The PDK used here is IHP SG13G2 with a modified .lib file: the timing, capacitance and power values were changed, while the .lef, .gds and wire RC files are unchanged. All results below are for the modified .lib, and differ from what the original PDK gives.

--- config.mk ---
export PLATFORM = ihp-sg13g2
export DESIGN_NAME = divider_bank
export DESIGN_NICKNAME = d
export VERILOG_FILES = /design/src/rtl/divider_bank.sv
export SDC_FILE = /design/constraint.sdc
export NUM_CORES = 1
export LEC_CHECK = 0
export BUFFER_PORTS_ARGS = -buffer_cell sg13g2_buf_2
export CORE_ASPECT_RATIO = 2
export CORE_MARGIN = 20
export CORE_UTILIZATION = 50
export CTS_BUF_LIST = sg13g2_buf_4
export DETAILED_ROUTE_END_ITERATION = 7
export LIB_FILES = /design/modified/sg13g2_stdcell_typ_1p20V_25C.lib
export PLACE_DENSITY_LB_ADDON = 0.08
export SYNTH_ARGS = -nofsm -noshare
export SYNTH_HDL_FRONTEND = slang
export SYNTH_SLANG_ARGS = --single-unit
--- constraint.sdc ---
create_clock -name clk -period 2 [get_ports clk]
set_clock_uncertainty 0.2 [all_clocks]
set_input_delay 0.1 -clock clk [delete_from_list [all_inputs] [get_ports clk]]
set_output_delay 0.1 -clock clk [all_outputs]
set_load 0.1 [all_outputs]
--- src/rtl/divider_bank.sv ---
// divider_bank: NUM_CH programmable dividers, each producing a one-cycle tick and a 50%-duty clock.
// Define DIVBANK_SYNC_EN to add the global phase-align input `sync`.
module divider_bank #(
  parameter int NUM_CH      = 4,
  parameter int CNT_W       = 32,
  parameter int DEFAULT_DIV = 25_000_000,
  parameter int CH_W        = 2
) (
  input  logic              clk,
  input  logic              rst,
  input  logic [NUM_CH-1:0] en,
  input  logic              wr_en,
  input  logic [CH_W-1:0]   wr_ch,
  input  logic [CNT_W-1:0]  wr_data,
`ifdef DIVBANK_SYNC_EN
  input  logic              sync,
`endif
  output logic [NUM_CH-1:0] tick,
  output logic [NUM_CH-1:0] clk_out
);

  logic [CNT_W-1:0]  period [NUM_CH];
  logic [CNT_W-1:0]  cnt    [NUM_CH];
  logic [NUM_CH-1:0] wr_sel;
  logic              sync_hit;

`ifdef DIVBANK_SYNC_EN
  assign sync_hit = sync;
`else
  assign sync_hit = 1'b0;
`endif

  // Decode the write target; an out-of-range wr_ch matches no channel and is dropped.
  always_comb begin
    wr_sel = '0;
    for (int c = 0; c < NUM_CH; c++) begin
      if (wr_en && (int'(wr_ch) == c)) begin
        wr_sel[c] = 1'b1;
      end else begin
        wr_sel[c] = 1'b0;
      end
    end
  end

  // Per-channel period, counter, tick and divided clock; priority rst > sync > write > count.
  always_ff @(posedge clk) begin
    for (int c = 0; c < NUM_CH; c++) begin
      if (rst) begin
        period[c]  <= CNT_W'(DEFAULT_DIV);
        cnt[c]     <= '0;
        tick[c]    <= 1'b0;
        clk_out[c] <= 1'b0;
      end else if (sync_hit) begin
        if (wr_sel[c]) begin
          period[c] <= wr_data;
        end else begin
          period[c] <= period[c];
        end
        cnt[c]     <= '0;
        tick[c]    <= 1'b0;
        clk_out[c] <= 1'b0;
      end else if (wr_sel[c]) begin
        // A write on the terminal-count cycle suppresses that tick and toggle.
        period[c] <= wr_data;
        cnt[c]    <= '0;
        tick[c]   <= 1'b0;
      end else if (period[c] == '0) begin
        cnt[c]  <= '0;
        tick[c] <= 1'b0;
      end else if (!en[c]) begin
        tick[c] <= 1'b0;
      end else if (cnt[c] == (period[c] - CNT_W'(1))) begin
        cnt[c]     <= '0;
        tick[c]    <= 1'b1;
        clk_out[c] <= ~clk_out[c];
      end else begin
        cnt[c]  <= cnt[c] + CNT_W'(1);
        tick[c] <= 1'b0;
      end
    end
  end

endmodule

--- ihp-sg13g2_excerpts/config.mk ---
# From ihp-sg13g2/config.mk (excerpt)
# A value set with ?= is a default, which the design's own settings replace.
export DONT_USE_CELLS += \
sg13g2_lgcp_1 \
sg13g2_sighold \
sg13g2_slgcp_1 \
sg13g2_dfrbp_2
export IO_PLACER_V ?= Metal2
export IO_PLACER_H ?= Metal3
export MIN_ROUTING_LAYER    ?= Metal2
export MAX_ROUTING_LAYER    ?= Metal5
--- ihp-sg13g2_excerpts/tech.lef ---
# From ihp-sg13g2/lef/sg13g2_tech.lef (excerpt)
LAYER Metal1
  TYPE ROUTING ;
  DIRECTION HORIZONTAL ;
  PITCH 0.42 ;
  WIDTH 0.16 ;
END Metal1
LAYER Metal2
  TYPE ROUTING ;
  DIRECTION VERTICAL ;
  PITCH 0.48 ;
  WIDTH 0.20 ;
END Metal2
LAYER Metal3
  TYPE ROUTING ;
  DIRECTION HORIZONTAL ;
  PITCH 0.42 ;
  WIDTH 0.20 ;
END Metal3
LAYER Metal4
  TYPE ROUTING ;
  DIRECTION VERTICAL ;
  PITCH 0.48 ;
  WIDTH 0.20 ;
END Metal4
LAYER Metal5
  TYPE ROUTING ;
  DIRECTION HORIZONTAL ;
  PITCH 0.42 ;
  WIDTH 0.20 ;
END Metal5
# From ihp-sg13g2/lef/sg13g2_stdcell.lef (excerpt)
SITE CoreSite
  CLASS CORE ;
  SIZE 0.48 BY 3.78 ;
END CoreSite
--- ihp-sg13g2_excerpts/setRC.tcl ---
# From ihp-sg13g2/setRC.tcl (excerpt)
# kohm/um and pF/um, for estimates until the routed wires are extracted.
set_layer_rc -layer Metal2 -resistance 2.53519E-03 -capacitance 1.69121E-04
set_layer_rc -layer Metal3 -resistance 1.54329E-03 -capacitance 1.82832E-04
set_layer_rc -layer Metal4 -resistance 6.31424E-04 -capacitance 1.66454E-04
set_layer_rc -layer Metal5 -resistance 6.84051E-04 -capacitance 8.57431E-05
set_wire_rc -signal -resistance 2.07259E-03 -capacitance 1.73072E-04
set_wire_rc -clock -resistance 2.48603E-03 -capacitance 1.44812E-04
--- ihp-sg13g2_excerpts/modified/cells.lib ---
/* modified .lib (not the original values) */
/* Excerpt of the modified library that the flow read. It holds, for a selection of cell families,
   the type with the most total area after synthesis of run 1. It also covers part of the worst
   setup path after layout of run 1. Delay tables are given for some arcs of that path, cut to the
   rows and columns near its slews and loads. Where several tables fit an arc's edges, the slowest
   sets its delay; tables that set no delay on this path are left out. Further tables are examples,
   with their first few index points only. Other cells, attributes and tables are omitted. */
/* /design/modified/sg13g2_stdcell_typ_1p20V_25C.lib (modified) */
library (sg13g2_stdcell_typ_1p20V_25C) {
  delay_model : table_lookup;
  capacitive_load_unit (1,pf);
  leakage_power_unit : "1pW";
  time_unit : "1ns";
  voltage_unit : "1V";
  nom_voltage : 1.2;
  power_lut_template (POWER_7x7ds1) {
    variable_1 : input_transition_time;
    variable_2 : total_output_net_capacitance;
  }
  lu_table_template (TIMING_DELAY_7x7ds1) {
    variable_1 : input_net_transition;
    variable_2 : total_output_net_capacitance;
  }
  power_lut_template (passive_POWER_7x1ds1) {
    variable_1 : input_transition_time;
  }
  cell (sg13g2_a21oi_1) {
    area : 9.072;
    cell_leakage_power : 74.41;
    pin (Y) {
      direction : "output";
      function : "!((A1*A2)+B1)";
      max_capacitance : 0.3;
      timing () {
        related_pin : "A1";
        timing_sense : negative_unate;
        timing_type : combinational;
        cell_rise (TIMING_DELAY_7x7ds1) {
          index_1 ("0.0186, 0.0966, 0.174");
          index_2 ("0.001, 0.0234");
          values ( \
            "0.055354, 0.21087", \
            "0.0857244, 0.249171", \
            "0.102349, 0.281373" \
          );
        }
      }
    }
    pin (A1) {
      direction : "input";
      capacitance : 0.00301392;
    }
    pin (A2) {
      direction : "input";
      capacitance : 0.00304949;
    }
    pin (B1) {
      direction : "input";
      capacitance : 0.00287829;
    }
  }
  cell (sg13g2_and4_1) {
    area : 14.5152;
    cell_leakage_power : 106.336;
    pin (X) {
      direction : "output";
      function : "(A*B*C*D)";
      max_capacitance : 0.3;
      timing () {
        related_pin : "A";
        timing_sense : positive_unate;
        timing_type : combinational;
        cell_rise (TIMING_DELAY_7x7ds1) {
          index_1 ("0.0186, 0.0966, 0.174");
          index_2 ("0.001, 0.0234, 0.039");
          values ( \
            "0.0841994, 0.145521, 0.179241", \
            "0.106456, 0.168286, 0.201946", \
            "0.124634, 0.187142, 0.221027" \
          );
        }
      }
    }
    pin (A) {
      direction : "input";
      capacitance : 0.00156405;
    }
    pin (B) {
      direction : "input";
      capacitance : 0.00164722;
    }
    pin (C) {
      direction : "input";
      capacitance : 0.00164419;
    }
    pin (D) {
      direction : "input";
      capacitance : 0.00164944;
    }
  }
  cell (sg13g2_buf_1) {
    area : 7.2576;
    cell_leakage_power : 80.5314;
    pin (X) {
      direction : "output";
      function : "A";
      max_capacitance : 0.3;
      internal_power () {
        related_pin : "A";
        rise_power (POWER_7x7ds1) {
          index_1 ("0.0186, 0.0966, 0.174");
          index_2 ("0.001, 0.0234");
          values ( \
            "0.00577156, 0.00618566", \
            "0.00549748, 0.0058369", \
            "0.00553585, 0.00578485" \
          );
        }
      }
    }
    pin (A) {
      direction : "input";
      capacitance : 0.00208232;
    }
  }
  cell (sg13g2_buf_8) {
    area : 23.5872;
    pin (X) {
      direction : "output";
      function : "A";
      max_capacitance : 2.4;
      timing () {
        related_pin : "A";
        timing_sense : positive_unate;
        timing_type : combinational;
        cell_fall (TIMING_DELAY_7x7ds1) {
          index_1 ("0.0186, 0.0966, 0.174, 0.3294");
          index_2 ("0.001, 0.1872, 0.312");
          values ( \
            "0.0579975, 0.118297, 0.151158", \
            "0.0921822, 0.153595, 0.186511", \
            "0.114942, 0.178346, 0.211275", \
            "0.14782, 0.215721, 0.248705" \
          );
        }
      }
    }
    pin (A) {
      direction : "input";
      capacitance : 0.00788052;
    }
  }
  cell (sg13g2_dfrbpq_1) {
    area : 48.9888;
    cell_leakage_power : 336.941;
    pin (Q) {
      direction : "output";
      function : "IQ";
      max_capacitance : 0.3;
    }
    pin (CLK) {
      direction : "input";
      capacitance : 0.00213265;
      internal_power () {
        rise_power (passive_POWER_7x1ds1) {
          index_1 ("0.0186, 0.0966, 0.174");
          values ( \
            "0.0079537, 0.00767556, 0.00769457" \
          );
        }
      }
    }
    pin (D) {
      direction : "input";
      capacitance : 0.00109311;
    }
    pin (RESET_B) {
      direction : "input";
      capacitance : 0.00391673;
    }
    ff (IQ,IQN) {
      clear : "RESET_B'";
      clocked_on : "CLK";
      next_state : "D";
    }
  }
  cell (sg13g2_dfrbpq_2) {
    area : 50.8032;
    pin (Q) {
      direction : "output";
      function : "IQ";
      max_capacitance : 0.6;
      timing () {
        related_pin : "CLK";
        timing_sense : non_unate;
        timing_type : rising_edge;
        cell_fall (TIMING_DELAY_7x7ds1) {
          index_1 ("0.0186, 0.0966");
          index_2 ("0.001, 0.0468");
          values ( \
            "0.166796, 0.229169", \
            "0.204373, 0.266674" \
          );
        }
      }
    }
    pin (CLK) {
      direction : "input";
      capacitance : 0.00213988;
    }
    pin (D) {
      direction : "input";
      capacitance : 0.00109593;
    }
    pin (RESET_B) {
      direction : "input";
      capacitance : 0.00395065;
    }
    ff (IQ,IQN) {
      clear : "RESET_B'";
      clocked_on : "CLK";
      next_state : "D";
    }
  }
  cell (sg13g2_inv_1) {
    area : 5.4432;
    cell_leakage_power : 42.8422;
    pin (Y) {
      direction : "output";
      function : "!(A)";
      max_capacitance : 0.3;
      timing () {
        related_pin : "A";
        timing_sense : negative_unate;
        timing_type : combinational;
        cell_rise (TIMING_DELAY_7x7ds1) {
          index_1 ("0.0186, 0.0966");
          index_2 ("0.001, 0.0234, 0.039");
          values ( \
            "0.0228268, 0.0942356, 0.142232", \
            "0.0442151, 0.141391, 0.1913" \
          );
        }
      }
    }
    pin (A) {
      direction : "input";
      capacitance : 0.00246601;
    }
  }
  cell (sg13g2_mux2_1) {
    area : 18.144;
    cell_leakage_power : 197.071;
    pin (X) {
      direction : "output";
      function : "(!S*A0)+(S*A1)";
      max_capacitance : 0.3;
      timing () {
        related_pin : "S";
        timing_sense : negative_unate;
        timing_type : combinational;
        when : "(A0 * !A1)";
        cell_fall (TIMING_DELAY_7x7ds1) {
          index_1 ("0.0186, 0.0966, 0.174");
          index_2 ("0.001, 0.0234");
          values ( \
            "0.149696, 0.221059", \
            "0.185751, 0.257037", \
            "0.208727, 0.279885" \
          );
        }
      }
    }
    pin (A0) {
      direction : "input";
      capacitance : 0.0025303;
    }
    pin (A1) {
      direction : "input";
      capacitance : 0.002625;
    }
    pin (S) {
      direction : "input";
      capacitance : 0.00459578;
    }
  }
  cell (sg13g2_nand2_1) {
    area : 7.2576;
    cell_leakage_power : 88.5577;
    pin (Y) {
      direction : "output";
      function : "!(A*B)";
      max_capacitance : 0.3;
      internal_power () {
        related_pin : "B";
        rise_power (POWER_7x7ds1) {
          index_1 ("0.0186, 0.0966");
          index_2 ("0.001, 0.0234, 0.039");
          values ( \
            "0.00141943, 0.00152679, 0.00150883", \
            "0.00130842, 0.00142773, 0.00143152" \
          );
        }
      }
    }
    pin (A) {
      direction : "input";
      capacitance : 0.00225103;
    }
    pin (B) {
      direction : "input";
      capacitance : 0.00232293;
    }
  }
  cell (sg13g2_nand4_1) {
    area : 10.8864;
    pin (Y) {
      direction : "output";
      function : "!(A*B*C*D)";
      max_capacitance : 0.3;
      timing () {
        related_pin : "C";
        timing_sense : negative_unate;
        timing_type : combinational;
        cell_fall (TIMING_DELAY_7x7ds1) {
          index_1 ("0.0186, 0.0966, 0.174");
          index_2 ("0.001, 0.0234");
          values ( \
            "0.0514733, 0.167124", \
            "0.068146, 0.186616", \
            "0.079796, 0.203561" \
          );
        }
      }
    }
    pin (A) {
      direction : "input";
      capacitance : 0.0022394;
    }
    pin (B) {
      direction : "input";
      capacitance : 0.00234807;
    }
    pin (C) {
      direction : "input";
      capacitance : 0.00236267;
    }
    pin (D) {
      direction : "input";
      capacitance : 0.00233949;
    }
  }
  cell (sg13g2_nor2_1) {
    area : 7.2576;
    cell_leakage_power : 53.071;
    pin (Y) {
      direction : "output";
      function : "!(A+B)";
      max_capacitance : 0.3;
      timing () {
        related_pin : "A";
        timing_sense : negative_unate;
        timing_type : combinational;
        cell_fall (TIMING_DELAY_7x7ds1) {
          index_1 ("0.0186, 0.0966");
          index_2 ("0.001, 0.0234");
          values ( \
            "0.0181058, 0.0551948", \
            "0.0370344, 0.0887378" \
          );
        }
      }
    }
    pin (A) {
      direction : "input";
      capacitance : 0.00249336;
    }
    pin (B) {
      direction : "input";
      capacitance : 0.00239363;
    }
  }
  cell (sg13g2_o21ai_1) {
    area : 9.072;
    cell_leakage_power : 82.316;
    pin (Y) {
      direction : "output";
      function : "!((A1+A2)*B1)";
      max_capacitance : 0.3;
      timing () {
        related_pin : "A2";
        timing_sense : negative_unate;
        timing_type : combinational;
        cell_rise (TIMING_DELAY_7x7ds1) {
          index_1 ("0.0186, 0.0966");
          index_2 ("0.001, 0.0234");
          values ( \
            "0.0409387, 0.151455", \
            "0.0615282, 0.176394" \
          );
        }
      }
    }
    pin (A1) {
      direction : "input";
      capacitance : 0.0028321;
    }
    pin (A2) {
      direction : "input";
      capacitance : 0.0028061;
    }
    pin (B1) {
      direction : "input";
      capacitance : 0.00269609;
    }
  }
  cell (sg13g2_or4_1) {
    area : 14.5152;
    cell_leakage_power : 131.556;
    pin (X) {
      direction : "output";
      function : "(A+B+C+D)";
      max_capacitance : 0.3;
      timing () {
        related_pin : "A";
        timing_sense : positive_unate;
        timing_type : combinational;
        cell_fall (TIMING_DELAY_7x7ds1) {
          index_1 ("0.0186, 0.0966, 0.174, 0.3294");
          index_2 ("0.001, 0.0234, 0.039");
          values ( \
            "0.139744, 0.204969, 0.235766", \
            "0.159383, 0.224592, 0.255929", \
            "0.173549, 0.239228, 0.270301", \
            "0.194682, 0.261976, 0.29359" \
          );
        }
      }
    }
    pin (A) {
      direction : "input";
      capacitance : 0.00251021;
    }
    pin (B) {
      direction : "input";
      capacitance : 0.00242224;
    }
    pin (C) {
      direction : "input";
      capacitance : 0.00239046;
    }
    pin (D) {
      direction : "input";
      capacitance : 0.00231082;
    }
  }
  cell (sg13g2_tiehi) {
    area : 7.2576;
    cell_leakage_power : 29.033;
    pin (L_HI) {
      direction : "output";
      function : "1";
    }
  }
  cell (sg13g2_xnor2_1) {
    area : 14.5152;
    cell_leakage_power : 163.604;
    pin (Y) {
      direction : "output";
      function : "!(A^B)";
      max_capacitance : 0.3;
      timing () {
        related_pin : "A";
        timing_sense : non_unate;
        timing_type : combinational;
        cell_rise (TIMING_DELAY_7x7ds1) {
          index_1 ("0.0186, 0.0966, 0.174");
          index_2 ("0.001, 0.0234");
          values ( \
            "0.0364454, 0.124898", \
            "0.0548983, 0.146451", \
            "0.0663616, 0.165066" \
          );
        }
      }
    }
    pin (A) {
      direction : "input";
      capacitance : 0.004385;
    }
    pin (B) {
      direction : "input";
      capacitance : 0.00396888;
    }
  }
}
The following results are with the modified .lib, not the original.
# Word level (Yosys, flattened, before mapping)
# Memories as Yosys holds them, arrays and structs flattened.
# Index checks and enable logic that the tools add are counted.
dict set report op_classes {
  addsub 8
  n_eq_ne 7
  n_mux 102
  bitwise 32
  n_reduce_logical 13
}
# op n
set ops {}
lappend ops {{2-to-1 mux 32 bit} 20}
lappend ops {{adder 32 x 1 -> 32 bit, second input constant} 4}
lappend ops {{== test 32 bit} 4}
lappend ops {{zero test 32 bit} 4}
lappend ops {{subtractor 32 x 1 -> 32 bit, second input constant} 4}
lappend ops {{2-to-1 mux 1 bit} 82}
lappend ops {{OR 1 bit} 20}
lappend ops {{AND reduction 4 bit} 4}
lappend ops {{NOT 1 bit} 12}
lappend ops {{== test 2 bit, second input constant} 2}
lappend ops {{logical AND 1 bit} 4}
lappend ops {{== test 2 x 1 -> 1 bit, second input constant} 1}
lappend ops {{zero test 2 bit} 1}
dict set report totals {
  register_bits 8
  ram_bits 256
  in_bits 41
  output_inout_bits 8
  elab_cells 169
  memories 2
}
# name words width rd rd_clocked_by_memory_dff wr line_no
set memory_table {}
lappend memory_table {cnt 4 32 4 0 4 23} ;# logic [CNT_W-1:0] cnt [NUM_CH];
lappend memory_table {period 4 32 4 0 4 22} ;# logic [CNT_W-1:0] period [NUM_CH];

# Depth between registers and ports, before layout
# Gate-level depths: netlist of run 1.
# An unclocked memory read counts as a cell.
dict set report depth {
  word_depth 11
  depth_mapped 16
  depth_no_buf 9
}

# Worst setup path after synthesis of run 1
# OpenSTA, ideal clock, no wires.
dict set report synth_path {
  kind {reg-to-reg}
  from {memory period[2][0]}
  to {memory cnt[2][28]}
  setup_time_ps 115
  t_arrival_ps 1583
  t_required_ps 1685
  slack_ps 101
  stages_incl_launch_ff 15
  path_buffers 5
  synth_period_minus_slack_ps 1899
  cell_sequence {dfrbpq_1 buf_4 nor4_2 buf_8 nand4_1 buf_4 nor3_1 mux2_1 a221oi_1 nand4_1 nor4_2 a21o_2 buf_8 buf_16 nor2_1}
}
# element line_no
set synth_rtl {}
lappend synth_rtl {{start, declared} 22}
lappend synth_rtl {{end, declared} 23}

# The excerpt's cells in the synthesized netlist of run 1
# lib_cell n area_um2
set synth_cell_usage {}
lappend synth_cell_usage {dfrbpq_1 264 12933.0}
lappend synth_cell_usage {nand2_1 349 2532.9}
lappend synth_cell_usage {buf_1 258 1872.5}
lappend synth_cell_usage {xnor2_1 126 1828.9}
lappend synth_cell_usage {nor2_1 180 1306.4}
lappend synth_cell_usage {a21oi_1 111 1007.0}
lappend synth_cell_usage {nand4_1 57 620.5}
lappend synth_cell_usage {mux2_1 34 616.9}
lappend synth_cell_usage {o21ai_1 53 480.8}
lappend synth_cell_usage {inv_1 66 359.3}
lappend synth_cell_usage {and4_1 24 348.4}
lappend synth_cell_usage {or4_1 23 333.8}
lappend synth_cell_usage {buf_8 4 94.3}
lappend synth_cell_usage {tiehi 1 7.3}
lappend synth_cell_usage {{types not in the excerpt (22)} 621 7017.6}
lappend synth_cell_usage {total 2171 31359.6}

# Worst setup path after layout of run 1, arc by arc
# With extracted wires. A load is pins plus wire; the timer also models wire resistance, so a delay can differ from the table's value at that load.
dict set report layout_launch {
  kind {reg-to-reg}
  launch_clock_arrival_ns 0.3831
}
# lib_cell pins edges wire_delay_in_ns input_transition_ns fanout load_pF arc_delay_ns t_out_ns
set layout_path_arcs {}
lappend layout_path_arcs {dfrbpq_2 {CLK to Q} {rise to fall} 0.0000 0.0462 2 0.0091 0.1911 0.5742}
lappend layout_path_arcs {nor4_2 {A to Y} {fall to rise} 0.0001 0.0280 1 0.0049 0.0992 0.6735}
lappend layout_path_arcs {buf_2 {A to X} {rise to rise} 0.0000 0.0758 2 0.0174 0.1001 0.7737}
lappend layout_path_arcs {nand4_1 {D to Y} {rise to fall} 0.0002 0.0434 1 0.0182 0.1485 0.9224}
lappend layout_path_arcs {buf_8 {A to X} {fall to fall} 0.0006 0.1493 6 0.0381 0.1199 1.0430}
lappend layout_path_arcs {nor3_2 {A to Y} {fall to rise} 0.0010 0.0309 1 0.0041 0.0632 1.1072}
lappend layout_path_arcs {buf_2 {A to X} {rise to rise} 0.0000 0.0503 3 0.0134 0.0830 1.1903}
lappend layout_path_arcs {mux2_1 {S to X} {rise to fall} 0.0002 0.0356 1 0.0025 0.1625 1.3529}
lappend layout_path_arcs {nand3_1 {C to Y} {fall to rise} 0.0000 0.0369 1 0.0148 0.0519 1.4048}
lappend layout_path_arcs {nand4_1 {C to Y} {rise to fall} 0.0004 0.0514 1 0.0097 0.1039 1.5091}
lappend layout_path_arcs {or4_1 {A to X} {fall to fall} 0.0001 0.0966 2 0.0061 0.1743 1.6835}
lappend layout_path_arcs {o21ai_1 {A2 to Y} {fall to rise} 0.0000 0.0378 2 0.0085 0.0834 1.7670}
lappend layout_path_arcs {buf_2 {A to X} {rise to rise} 0.0001 0.0821 3 0.0255 0.1141 1.8812}
lappend layout_path_arcs {buf_4 {A to X} {rise to rise} 0.0010 0.0577 4 0.0176 0.0969 1.9790}
lappend layout_path_arcs {nor2_1 {A to Y} {rise to fall} 0.0002 0.0326 1 0.0022 0.0237 2.0029}
dict set report layout_capture {
  t_arrival_ns 2.0029
  t_required_ns 2.0554
  slack_ns 0.0525
}

The following results are with the modified .lib, not the original.
==> results of run 1 <==
## cell families after synthesis
| family | after synthesis | synth area share (%) |
|---|---|---|
| compound gates | 207 | 6.48 |
| xor+xnor | 229 | 10.6 |
| buf+inv | 389 | 9.79 |
| flops | 264 | 41.2 |
| mux | 36 | 2.21 |
| other cells | 1 | 0.0231 |
| simple gates | 1045 | 29.7 |
## per-layer routing
metal	track usage [%]	vias up	wire length, um
Metal3	12.1	492	22300
Metal2	31.6	6723	41100
Metal4	0.882	4	4420
Metal1	-	7698	-
Metal5	0	-	5
## final timing paths
path                                   start                           to  cells after the start
setup / recovery  period[1][0]$_SDFFCE_PN0P_     cnt[1][24]$_SDFFCE_PN0P_                     14
hold / removal                   wr_data[11]  period[3][11]$_SDFFCE_PN1P_                      4
setup reg to reg  period[1][0]$_SDFFCE_PN0P_     cnt[1][24]$_SDFFCE_PN0P_                     14
hold reg to reg      clk_out[0]$_SDFFE_PP0P_      clk_out[0]$_SDFFE_PP0P_                      2
## final cells by class
| type | instances | area, sq um |
|---|---|---|
| inverters | 66 | 359 |
| flip-flops and latches | 264 | 12900 |
| clock buffers | 57 | 827 |
| clock inverters | 29 | 183 |
| multi-input cells | 1517 | 15500 |
| tie cells | 264 | 1920 |
| fillers | 3550 | 26600 |
| repair buffers | 320 | 3090 |
## critical path, stage by stage (launching register included)
cell and delay (ps):
sg13g2_dfrbpq_2 190, sg13g2_nor4_2 100, sg13g2_buf_2 100, sg13g2_nand4_1 150, sg13g2_buf_8 120, sg13g2_nor3_2 60, sg13g2_buf_2 80, sg13g2_mux2_1 160
sg13g2_nand3_1 50, sg13g2_nand4_1 100, sg13g2_or4_1 170, sg13g2_o21ai_1 80, sg13g2_buf_2 110, sg13g2_buf_4 100, sg13g2_nor2_1 20
## state kept, by name, indices dropped and copies added (netlist names)
name,cells
cnt,128
period,128
clk_out,4
tick,4
## power by group through the flow
| stage | combinational, mW | clock (mW) | sequential, mW |
|---|---|---|---|
| floorplan | 0.475 | 0 | 5.23 |
| global placement | 0.642 | 0 | 5.27 |
| detailed placement | 0.654 | 0 | 5.28 |
| CTS | 0.713 | 2.36 | 5.21 |
| global route | 0.821 | 2.58 | 5.22 |
| finish | 0.732 | 2.32 | 5.22 |
## metrics by stage
step / setup WS [ps] / total power, mW / cell area [sq um]
global placement: -86.8 / 5.91 / 32700
CTS: 10.5 / 8.28 / 34500
detailed placement: -77.4 / 5.93 / 32700
floorplan: 101 / 5.70 / 33300
global route: -14.3 / 8.62 / 34800
finish: 52.5 / 8.27 / 34800
## synthesized netlist by cell type
library cell | count | share of area (%)
sg13g2_a21oi_2 | 2 | 0.093
sg13g2_or3_1 | 18 | 0.73
sg13g2_nand3b_1 | 21 | 0.85
sg13g2_nand2_1 | 349 | 8.1
sg13g2_buf_8 | 4 | 0.30
sg13g2_and4_1 | 24 | 1.1
sg13g2_buf_1 | 258 | 6.0
sg13g2_or2_1 | 11 | 0.32
sg13g2_a21oi_1 | 111 | 3.2
sg13g2_a21o_2 | 1 | 0.046
sg13g2_nor2_1 | 180 | 4.2
sg13g2_dfrbpq_1 | 264 | 41
sg13g2_nand4_1 | 57 | 2.0
sg13g2_nor3_1 | 70 | 2.0
sg13g2_a22oi_1 | 12 | 0.42
sg13g2_nor2b_1 | 32 | 0.93
sg13g2_buf_2 | 43 | 1.2
sg13g2_nand2b_1 | 29 | 0.84
sg13g2_a221oi_1 | 8 | 0.37
sg13g2_nand3_1 | 123 | 3.6
sg13g2_nor4_2 | 9 | 0.62
sg13g2_buf_16 | 3 | 0.43
sg13g2_nor4_1 | 41 | 1.4
sg13g2_buf_4 | 15 | 0.69
sg13g2_o21ai_1 | 53 | 1.5
sg13g2_inv_1 | 66 | 1.1
sg13g2_xor2_1 | 103 | 4.8
sg13g2_nor3_2 | 2 | 0.10
sg13g2_or4_1 | 23 | 1.1
sg13g2_and2_1 | 35 | 1.0
sg13g2_tiehi | 1 | 0.023
sg13g2_mux2_1 | 34 | 2.0
sg13g2_xnor2_1 | 126 | 5.8
sg13g2_mux4_1 | 2 | 0.24
sg13g2_a21o_1 | 20 | 0.81
sg13g2_and3_1 | 21 | 0.85
## repair_timing
item	CTS	global route
hold endpoints to repair	224	1
setup buffers	3	19
resized for setup	2	29
setup endpoints to repair	89	124
pin swaps	2	16
hold buffers	47	1
==> summary.log, run 1 <==
INFO  status         outcome=finished clean
INFO  critical_path  setup.reg_to_reg.worst_slack=50ps
INFO  drt            drt_pre_antenna_iters=7
INFO  drt            drt-vias-per-instance=5.93
INFO  sta            setup_tns=0ps
INFO  sta            max_fanout_violation_count=0
INFO  critical_path  element_type_at_the_critical_path_end=flop
INFO  clock_tree     clock_tree_from_tritoncts=built
INFO  floorplanning  well_tap_count=0
INFO  layout         post_layout_nonfiller_instances=2,517
INFO  clock_tree     cts.sinks=264
INFO  placed_design  dp.final_hpwl=54.4mm
INFO  sta            hold_slack=53.6ps
INFO  power          p_comb_share=8.9%
INFO  power          clock_power_share=28.0%
INFO  drt            drt.antenna.violating_nets=0
INFO  layout         final_common_cell=sg13g2_nand2_1
INFO  power          seq_power_share=63.1%
INFO  critical_path  critical_path_required=2060ps
INFO  critical_path  critical_path_source_type=flop
INFO  drt            average_routed_wire_per_standard_cell=27.0um
INFO  sta            hold_viol=0
INFO  grt            grtUsageTotal=10.5%
INFO  drt            remaining_drc_errors=0
INFO  power          swShare=20.9%
INFO  layout         antenna_cells=0
INFO  critical_path  crit_path_max_fanout=6
INFO  grt            globalRoute.totalOverflow=0
INFO  grt            grt_first_pass_wirelength=102mm
INFO  layout         area_growth_from_synthesis_to_layout=11.0%
INFO  synthesis      synth.yosys.warnings=1
INFO  sta            worst-slew-pin-transition=330ps
INFO  power          power_spent_charging_and_discharging_nets=1.73mW
INFO  drt            route.vias.total=14,900
INFO  layout         final_util=56.7%
INFO  clock_tree     worst_setup_hold_path_clk_slew=50ps
INFO  floorplanning  die_y=394um
INFO  floorplanning  initial_utilization=51.1%
INFO  drt            detail_route.wirelength=67.9mm
INFO  grt            grt_antenna_before_repair=0
INFO  synthesis      syn_area=0.0314sqmm
INFO  grt            grt_pass1_vias=14,100
INFO  power          power_leakage=982nW
INFO  drt            drt_iter0_drc=1,090
INFO  synthesis      synthDistinctLibCells=36
INFO  power          cell_internal_pwr=6.54mW
INFO  sta            final.min_clock_period=1950ps
INFO  sta            report.final.slew_viol_count=0
INFO  critical_path  critPathKind=reg -> reg
INFO  floorplanning  fp.dieW=217um
INFO  sta            report.final.setup_viol=0
INFO  layout         fraction_of_final_layout_cells_sized_beyond_drive_strength_1=7.83%
INFO  layout         layout.cells.most_common_list=sg13g2_nand2_1, sg13g2_tiehi, sg13g2_dfrbpq_1
INFO  floorplanning  num_rows=92
INFO  floorplanning  die_area=0.0856sqmm
INFO  synthesis      seq_area_frac_synth=41.2%
INFO  floorplanning  core-area=0.0614sqmm
INFO  clock_tree     clkLatencyLatePin=390ps
INFO  clock_tree     clock_tree.htree_level_count=3
INFO  hold_path      class_of_the_most_critical_hold_timing_path=in -> reg
INFO  synthesis      synth.ff_latch_count=264
INFO  power          total_power_per_unit_cell_area=237mW/mm^2
INFO  sta            slew_headroom=86.8%
INFO  grt            grt_max_degree=9
INFO  clock_tree     clock_tree.root_cell=sg13g2_buf_4
INFO  job            cap_viol_max_count=0
INFO  clock_tree     cts_buffer_depth=3
INFO  floorplanning  top_level_ports=49
INFO  synthesis      synthCells=2,171
INFO  layout         finalNetCount=2,525
INFO  placed_design  gp_congestion=0.515
INFO  critical_path  worst_endpoint_data_arrival_time=2000ps
INFO  placed_design  io_port_bufs=48
INFO  power          ir_worst_vdd=16,100uV
INFO  placed_design  post-place-cells=2,364
INFO  sta            final_critical_path_share_of_the_clock_period=97.4%
INFO  synthesis      avgSynthCellArea=14.4squm
INFO  clock_tree     number_of_cts_inserted_buffers=51
INFO  sta            fmax=513MHz
(Power assumes the default switching activity.)
==> run 2, diff against run 1 <==
==> constraint.sdc (replaced) <==
create_clock -name clk -period 2 [get_ports clk]
set_clock_uncertainty 0.2 [all_clocks]
set_input_delay 0 -clock clk [delete_from_list [all_inputs] [get_ports clk]]
set_output_delay 0 -clock clk [all_outputs]
set_load 0.1 [all_outputs]
The following results are with the modified .lib, not the original.
==> run 2 against run 1 <==
Net effect: final cell count rose by 2.1%; highest routed layer unchanged; largest cell class unchanged; maximum frequency fell by 0.24%; utilization rose by 1.4 points; largest power group unchanged; die area did not move; critical path type unchanged; via count rose by 2.8%.
==> summary.log, run 2 (same netlist as run 1, synthesis figures left out) <==
INFO  status         outcome=finished clean
INFO  power          clock_power_share=27.6% [-0.4 points]
INFO  sta            final_critical_path_share_of_the_clock_period=97.6% [+0.23 points]
INFO  layout         layout.cells.most_common_list=sg13g2_nand2_1, sg13g2_tiehi, sg13g2_dfrbpq_1
INFO  layout         finish.instance_area=0.0357sqmm [+2.5%]
INFO  critical_path  critPathKind=reg -> reg
INFO  sta            worst-slew-pin-transition=308ps [-21.9 ps]
INFO  placed_design  placed_cell_area=0.0327sqmm [about the same]
INFO  grt            grtUsageTotal=10.7% [+0.13 points]
INFO  drt            remaining_drc_errors=0 [unchanged]
INFO  layout         register_area=0.0129sqmm [about the same]
INFO  floorplanning  num_rows=92 [unchanged]
INFO  sta            hold_viol=0 [unchanged]
INFO  placed_design  dp.final_hpwl=54.2mm [-0.34%]
INFO  sta            fmax=512MHz [-0.24%]
INFO  sta            report.final.slew_viol_count=0 [unchanged]
INFO  sta            setup_tns=0ps [unchanged]
INFO  drt            detail_route.wirelength=69.2mm [+2.0%]
INFO  critical_path  rr_endpoint=cnt[2][6]$_SDFFCE_PN0P_
INFO  job            cap_viol_max_count=0 [unchanged]
INFO  floorplanning  die_area=0.0856sqmm [unchanged]
INFO  clock_tree     clock_tree_from_tritoncts=built
INFO  grt            grt_first_pass_wirelength=104mm [+1.7%]
INFO  hold_path      worst_hold_path.endpoint=period[2][30]$_SDFFCE_PN0P_
INFO  layout         area_growth_from_synthesis_to_layout=13.8%
INFO  layout         fraction_of_final_layout_cells_sized_beyond_drive_strength_1=8.17% [+0.35 points]
INFO  power          p_comb_share=9.7% [+0.8 points]
INFO  floorplanning  fp.dieW=217um [unchanged]
INFO  critical_path  crit_path_max_fanout=7 [+1]
INFO  clock_tree     clock_tree.htree_level_count=3 [unchanged]
INFO  sta            grt_setup_unrepaired=true
INFO  power          swShare=20.8% [-0.14 points]
INFO  sta            final.min_clock_period=1950ps [+4.64 ps]
INFO  floorplanning  initial_utilization=51.1% [unchanged]
INFO  layout         multi_input_area=0.0155sqmm [about the same]
INFO  critical_path  timing.reg2reg.worst_path_depth=11 [-3]
INFO  placed_design  io_port_bufs=48 [unchanged]
INFO  clock_tree     clock_tree.root_cell=sg13g2_buf_4
INFO  floorplanning  die_y=394um [unchanged]
INFO  critical_path  element_type_at_the_critical_path_end=flop
INFO  placed_design  dp_worst_setup_slack=-57.3ps [+20.1 ps]
INFO  power          report.power.total=8.33mW [+0.73%]
INFO  floorplanning  top_level_ports=49 [unchanged]
INFO  layout         final_common_cell=sg13g2_nand2_1
INFO  hold_path      timing.hold.worst_path_depth=5 [+1]
INFO  sta            hold_slack=29.8ps [-23.8 ps]
INFO  critical_path  worst_endpoint_data_arrival_time=2010ps [about the same]
INFO  sta            report.final.setup_viol=0 [unchanged]
INFO  layout         final_util=58.1% [+1.4 points]
INFO  power          seq_power_share=62.6% [-0.5 points]
INFO  sta            timing.final.ws_setup=47.9ps [-4.64 ps]
INFO  grt            globalRoute.totalOverflow=0 [unchanged]
INFO  clock_tree     cts_buffer_depth=3 [unchanged]
INFO  grt            grt_max_degree=9 [unchanged]
INFO  clock_tree     worst_setup_hold_path_clk_slew=40ps [about the same]
INFO  placed_design  post-place-cells=2,363 [-0.042%]
INFO  floorplanning  core-area=0.0614sqmm [unchanged]
INFO  layout         post_layout_nonfiller_instances=2,569 [+2.1%]
INFO  drt            drt.antenna.violating_nets=0 [unchanged]
INFO  drt            drt_iter0_drc=1,153 [+5.8%]
INFO  sta            max_fanout_violation_count=0 [unchanged]
INFO  power          ir_worst_vdd=14,200uV [-12%]
INFO  clock_tree     number_of_cts_inserted_buffers=51 [unchanged]
INFO  layout         finalNetCount=2,579 [+2.1%]
INFO  sta            slew_headroom=87.7% [+0.87 points]
INFO  clock_tree     clkLatencyLatePin=380ps [about the same]
INFO  layout         antenna_cells=0 [unchanged]
INFO  critical_path  critical_path_source_type=flop
INFO  grt            grt_antenna_before_repair=0 [unchanged]
INFO  clock_tree     cts.sinks=264 [unchanged]
INFO  placed_design  gp_congestion=0.514 [-0.23%]
INFO  drt            average_routed_wire_per_standard_cell=26.9um [about the same]
INFO  critical_path  critical_path_required=2060ps [about the same]
INFO  layout         n_fill_cell=3,458 [-2.6%]
INFO  layout         biggestRegsByFlops=cnt: 128 flops, period: 128 flops
INFO  power          total_power_per_unit_cell_area=233mW/mm^2 [-1.7%]
INFO  drt            route.vias.total=15,300 [+2.8%]
INFO  grt            grt_pass1_vias=14,200 [+0.13%]
INFO  critical_path  setup.reg_to_reg.worst_slack=50ps [about the same]
INFO  drt            drt_pre_antenna_iters=5 [-2]
INFO  power          power_spent_charging_and_discharging_nets=1.73mW [about the same]
INFO  drt            drt-vias-per-instance=5.97 [+0.71%]
INFO  hold_path      timing.hold.worst.start=wr_ch[0]
INFO  floorplanning  well_tap_count=0 [unchanged]
INFO  power          power_leakage=972nW [-0.99%]
INFO  power          cell_internal_pwr=6.60mW [+0.91%]
INFO  hold_path      class_of_the_most_critical_hold_timing_path=in -> reg
INFO  critical_path  reg2reg_from=period[2][2]$_SDFFCE_PN0P_
[run 2: routing by layer]
layer | up-vias | track usage (%) | routed length [um]
Metal4 | 2 | 0.660 | 4940
Metal5 | - | 0 | 38
Metal1 | 7809 | - | -
Metal2 | 6923 | 32.4 | 41600
Metal3 | 600 | 12.1 | 22700
[run 2: how the worst max path moves through the flow]
stage | from | endpoint | slack (ps)
after detailed placement | period[0][6]$_SDFFCE_PN1P_ | cnt[0][1]$_SDFFCE_PN0P_ | -60
after floorplan | period[2][0]$_SDFFCE_PN0P_ | cnt[2][28]$_SDFFCE_PN0P_ | 100
final | period[2][2]$_SDFFCE_PN0P_ | cnt[2][6]$_SDFFCE_PN0P_ | 50
after CTS | period[2][13]$_SDFFCE_PN1P_ | cnt[2][2]$_SDFFCE_PN0P_ | 0.9
after global routing | period[2][17]$_SDFFCE_PN0P_ | cnt[2][6]$_SDFFCE_PN0P_ | -50
after global placement | period[0][28]$_SDFFCE_PN0P_ | cnt[0][4]$_SDFFCE_PN0P_ | -60
[run 2: power groups by stage]
stage / logic [mW] / registers (mW) / clock network [mW]
2_1_floorplan: 0.475 / 5.23 / 0
6_report: 0.809 / 5.22 / 2.30
5_1_grt: 0.899 / 5.22 / 2.56
3_5_place_dp: 0.652 / 5.28 / 0
4_1_cts: 0.772 / 5.21 / 2.35
3_3_place_gp: 0.641 / 5.27 / 0
[run 2: critical path: stages, from the launching register on]
cell	delay [ps]
sg13g2_dfrbpq_1	220
sg13g2_or4_1	190
sg13g2_or4_1	180
sg13g2_mux2_1	150
sg13g2_a22oi_1	110
sg13g2_a221oi_1	130
sg13g2_nand4_1	110
sg13g2_nor4_2	140
sg13g2_a21o_2	250
sg13g2_buf_1	100
sg13g2_buf_1	60
sg13g2_nor2_1	20
[run 2: area by class of cell]
type / count / share of cell area, %
Clock buffer: 57 / 2.32
Clock inverter: 27 / 0.483
Inverter: 66 / 1.01
Multi-Input combinational cell: 1517 / 43.4
Sequential cell: 264 / 36.3
Tie cell: 264 / 5.37
Timing Repair Buffer: 374 / 11.1
[run 2: what timing repair did]
action / CTS / global route
pin swaps: 2 / 23
setup buffers: 2 / 24
hold buffers: 94 / 3
endpoints found under the setup margin: 78 / 119
endpoints found under the hold margin: 246 / 5
gates resized for setup: 2 / 44
==> run 3, diff against run 2 <==
Settings changed: CORE_MARGIN 20 to 24.
The following results are with the modified .lib, not the original.
==> run 3 against run 2 <==
Net effect: sequential cell count did not move; maximum frequency rose by 1.0%; combinational power fell by 3.5%; register-to-register slack improved by 20 ps; first-iteration DRC count fell by 26%; final cell count fell by 1.4%; critical path type unchanged; critical endpoint is now clk_out[3]$_SDFFE_PP0P_.
==> summary.log, run 3 (same netlist as run 1, synthesis figures left out) <==
INFO  critical_path  crit_path_max_fanout=4 [-3]
INFO  floorplanning  well_tap_count=0 [unchanged]
INFO  drt            route.vias.total=15,000 [-2.1%]
INFO  placed_design  dp.final_hpwl=51.8mm [-4.5%]
INFO  layout         final_common_cell=sg13g2_nand2_1
INFO  drt            remaining_drc_errors=0 [unchanged]
INFO  critical_path  worstSetupStartpoint=period[3][1]$_SDFFCE_PN0P_
INFO  drt            drt.antenna.violating_nets=0 [unchanged]
INFO  drt            wl_metal2=39.8mm [-4.3%]
INFO  job            cap_viol_max_count=0 [unchanged]
INFO  power          p_comb_share=9.4% [-0.3 points]
INFO  grt            grt_antenna_before_repair=0 [unchanged]
INFO  power          seq_power_share=63.0% [+0.4 points]
INFO  sta            worst-slew-pin-transition=334ps [+25.8 ps]
INFO  sta            slew_headroom=86.7% [-1.0 points]
INFO  layout         final_util=56.9% [-1.2 points]
INFO  sta            report.final.slew_viol_count=0 [unchanged]
INFO  grt            globalRoute.totalOverflow=0 [unchanged]
INFO  sta            report.final.setup_viol=0 [unchanged]
INFO  layout         layout.cells.most_common_list=sg13g2_nand2_1, sg13g2_tiehi, sg13g2_dfrbpq_1
INFO  floorplanning  num_rows=93 [+1.1%]
INFO  placed_design  io_port_bufs=48 [unchanged]
INFO  clock_tree     clock_tree.htree_level_count=3 [unchanged]
INFO  power          swShare=20.5% [-0.21 points]
INFO  clock_tree     clock_tree.root_cell=sg13g2_buf_4
INFO  status         outcome=finished clean
INFO  placed_design  post-place-cells=2,335 [-1.2%]
INFO  layout         area_growth_from_synthesis_to_layout=12.6%
INFO  critical_path  reg2reg_from=period[3][1]$_SDFFCE_PN0P_
INFO  critical_path  critPathKind=reg -> reg
INFO  clock_tree     clkLatencyLatePin=390ps [about the same]
INFO  placed_design  gp_congestion=0.506 [-1.5%]
INFO  critical_path  critical_path_required=2050ps [about the same]
INFO  floorplanning  core-area=0.0621sqmm [+1.1%]
INFO  layout         antenna_cells=0 [unchanged]
INFO  drt            drt_iter0_drc=850 [-26%]
INFO  floorplanning  die_y=402um [+2.0%]
INFO  clock_tree     cts.sinks=264 [unchanged]
INFO  grt            grtUsageTotal=9.89% [-0.77 points]
INFO  layout         fraction_of_final_layout_cells_sized_beyond_drive_strength_1=6.67% [-1.5 points]
INFO  grt            grt_pass1_vias=14,400 [+1.8%]
INFO  sta            final.min_clock_period=1930ps [-20.2 ps]
INFO  layout         biggestRegsByFlops=cnt: 128 flops, period: 128 flops
INFO  sta            fmax=518MHz [+1.0%]
INFO  layout         finalNetCount=2,544 [-1.4%]
INFO  clock_tree     number_of_cts_inserted_buffers=50 [-2.0%]
INFO  drt            wl_metal4=3.86mm [-22%]
INFO  sta            final_critical_path_share_of_the_clock_period=96.6% [-1.0 points]
INFO  clock_tree     cts_buffer_depth=3 [unchanged]
INFO  sta            grt_setup_unrepaired=true
INFO  power          clock_power_share=27.6% [about the same]
INFO  drt            drt-vias-per-instance=5.92 [-0.79%]
INFO  critical_path  setup.worst_path.end=clk_out[3]$_SDFFE_PP0P_
INFO  critical_path  rr_endpoint=clk_out[3]$_SDFFE_PP0P_
INFO  critical_path  worst_endpoint_data_arrival_time=1990ps [-20 ps]
INFO  drt            average_routed_wire_per_standard_cell=26.6um [-1.1%]
INFO  clock_tree     clock_tree_from_tritoncts=built
INFO  floorplanning  top_level_ports=49 [unchanged]
INFO  power          cell_internal_pwr=6.58mW [-0.24%]
INFO  floorplanning  die_area=0.0905sqmm [+5.8%]
INFO  critical_path  critical_path_source_type=flop
INFO  grt            grt_max_degree=9 [unchanged]
INFO  power          ir_worst_vdd=7990uV [-44%]
INFO  layout         post_layout_nonfiller_instances=2,534 [-1.4%]
INFO  drt            detail_route.wirelength=67.5mm [-2.5%]
INFO  power          total_power_per_unit_cell_area=235mW/mm^2 [+0.57%]
INFO  sta            hold_viol=0 [unchanged]
INFO  power          power_leakage=997nW [+2.6%]
INFO  hold_path      class_of_the_most_critical_hold_timing_path=in -> reg
INFO  drt            drt_pre_antenna_iters=5 [unchanged]
INFO  clock_tree     worst_setup_hold_path_clk_slew=50ps [about the same]
INFO  power          report.power.total=8.28mW [-0.51%]
INFO  floorplanning  fp.dieW=225um [+3.7%]
INFO  critical_path  timing.reg2reg.worst_path_depth=12 [+1]
INFO  grt            grt_first_pass_wirelength=103mm [-0.81%]
INFO  drt            metal3WireLength=23.8mm [+5.2%]
INFO  sta            max_fanout_violation_count=0 [unchanged]
INFO  critical_path  element_type_at_the_critical_path_end=flop
INFO  floorplanning  initial_utilization=50.5% [-0.55 points]
INFO  critical_path  setup.reg_to_reg.worst_slack=70ps [+20 ps]
INFO  layout         n_fill_cell=3,544 [+2.5%]
INFO  power          power_spent_charging_and_discharging_nets=1.70mW [-1.5%]
run 3: power by group through the flow:
| stage | clock (mW) | combinational [mW] | sequential, mW |
|---|---|---|---|
| after floorplan | 0 | 0.475 | 5.23 |
| after global placement | 0 | 0.626 | 5.28 |
| after detailed placement | 0 | 0.638 | 5.28 |
| after CTS | 2.31 | 0.764 | 5.22 |
| after global routing | 2.55 | 0.872 | 5.22 |
| final | 2.28 | 0.781 | 5.22 |
run 3: routing by layer:
| layer | global-route usage (%) | part of all wire (%) | up-vias |
|---|---|---|---|
| Metal5 | 0 | 0.0089 | - |
| Metal4 | 0.664 | 5.7 | 2 |
| Metal3 | 12.3 | 35 | 492 |
| Metal2 | 28.6 | 59 | 6774 |
| Metal1 | - | - | 7738 |
run 3: area by class of cell:
cell class | instances | area (sq um) | share of cell area [%]
Multi-Input combinational cell | 1517 | 15400 | 43.7
Clock inverter | 26 | 161 | 0.457
Sequential cell | 264 | 12900 | 36.6
Timing Repair Buffer | 340 | 3700 | 10.5
Clock buffer | 57 | 827 | 2.34
Inverter | 66 | 359 | 1.02
Tie cell | 264 | 1920 | 5.43
run 3: what timing repair did:
| item | 4_1_cts | 5_1_grt |
|---|---|---|
| setup endpoints to repair | 8 | 115 |
| hold endpoints to repair | 264 | 2 |
| hold buffers | 101 | 1 |
| gates resized for setup | 2 | 15 |
| setup buffers | 2 | 12 |
| pin swaps | 1 | 8 |
run 3: worst min-delay path by stage:
stage	startpoint	endpoint	slack, ps	cells past startpoint
2_1_floorplan	wr_data[11]	period[0][11]$_SDFFCE_PN1P_	-110	2
3_3_place_gp	en[1]	cnt[1][0]$_SDFFCE_PN0P_	-10	3
3_5_place_dp	en[0]	tick[0]$_DFF_P_	-8	3
4_1_cts	wr_data[26]	period[0][26]$_SDFFCE_PN0P_	0.7	4
5_1_grt	wr_data[4]	period[2][4]$_SDFFCE_PN0P_	5	4
6_report	wr_data[4]	period[2][4]$_SDFFCE_PN0P_	40	4
run 3: worst max-delay path, cell delays in order (launching register included):
cell and delay [ps]:
sg13g2_dfrbpq_2 190, sg13g2_buf_2 80, sg13g2_or3_1 140, sg13g2_mux2_1 130
sg13g2_mux2_1 130, sg13g2_or4_1 160, sg13g2_or4_1 150, sg13g2_or4_1 180
sg13g2_nor4_2 120, sg13g2_buf_2 110, sg13g2_buf_1 60, sg13g2_nand3_1 50
sg13g2_a21oi_1 90
run 3: metrics by stage:
step                      setup WS (ps)  hold slack (ps)  instance area, sq um  TNS, ps
after global placement             19.7            -10.1                 32400        0
after floorplan                     101             -114                 33300        0
after detailed placement          -26.7            -7.90                 32400    -48.7
after CTS                          30.6            0.682                 35100        0
after global routing              -12.0             5.37                 35300    -52.0
final                              68.1             42.1                 35300        0
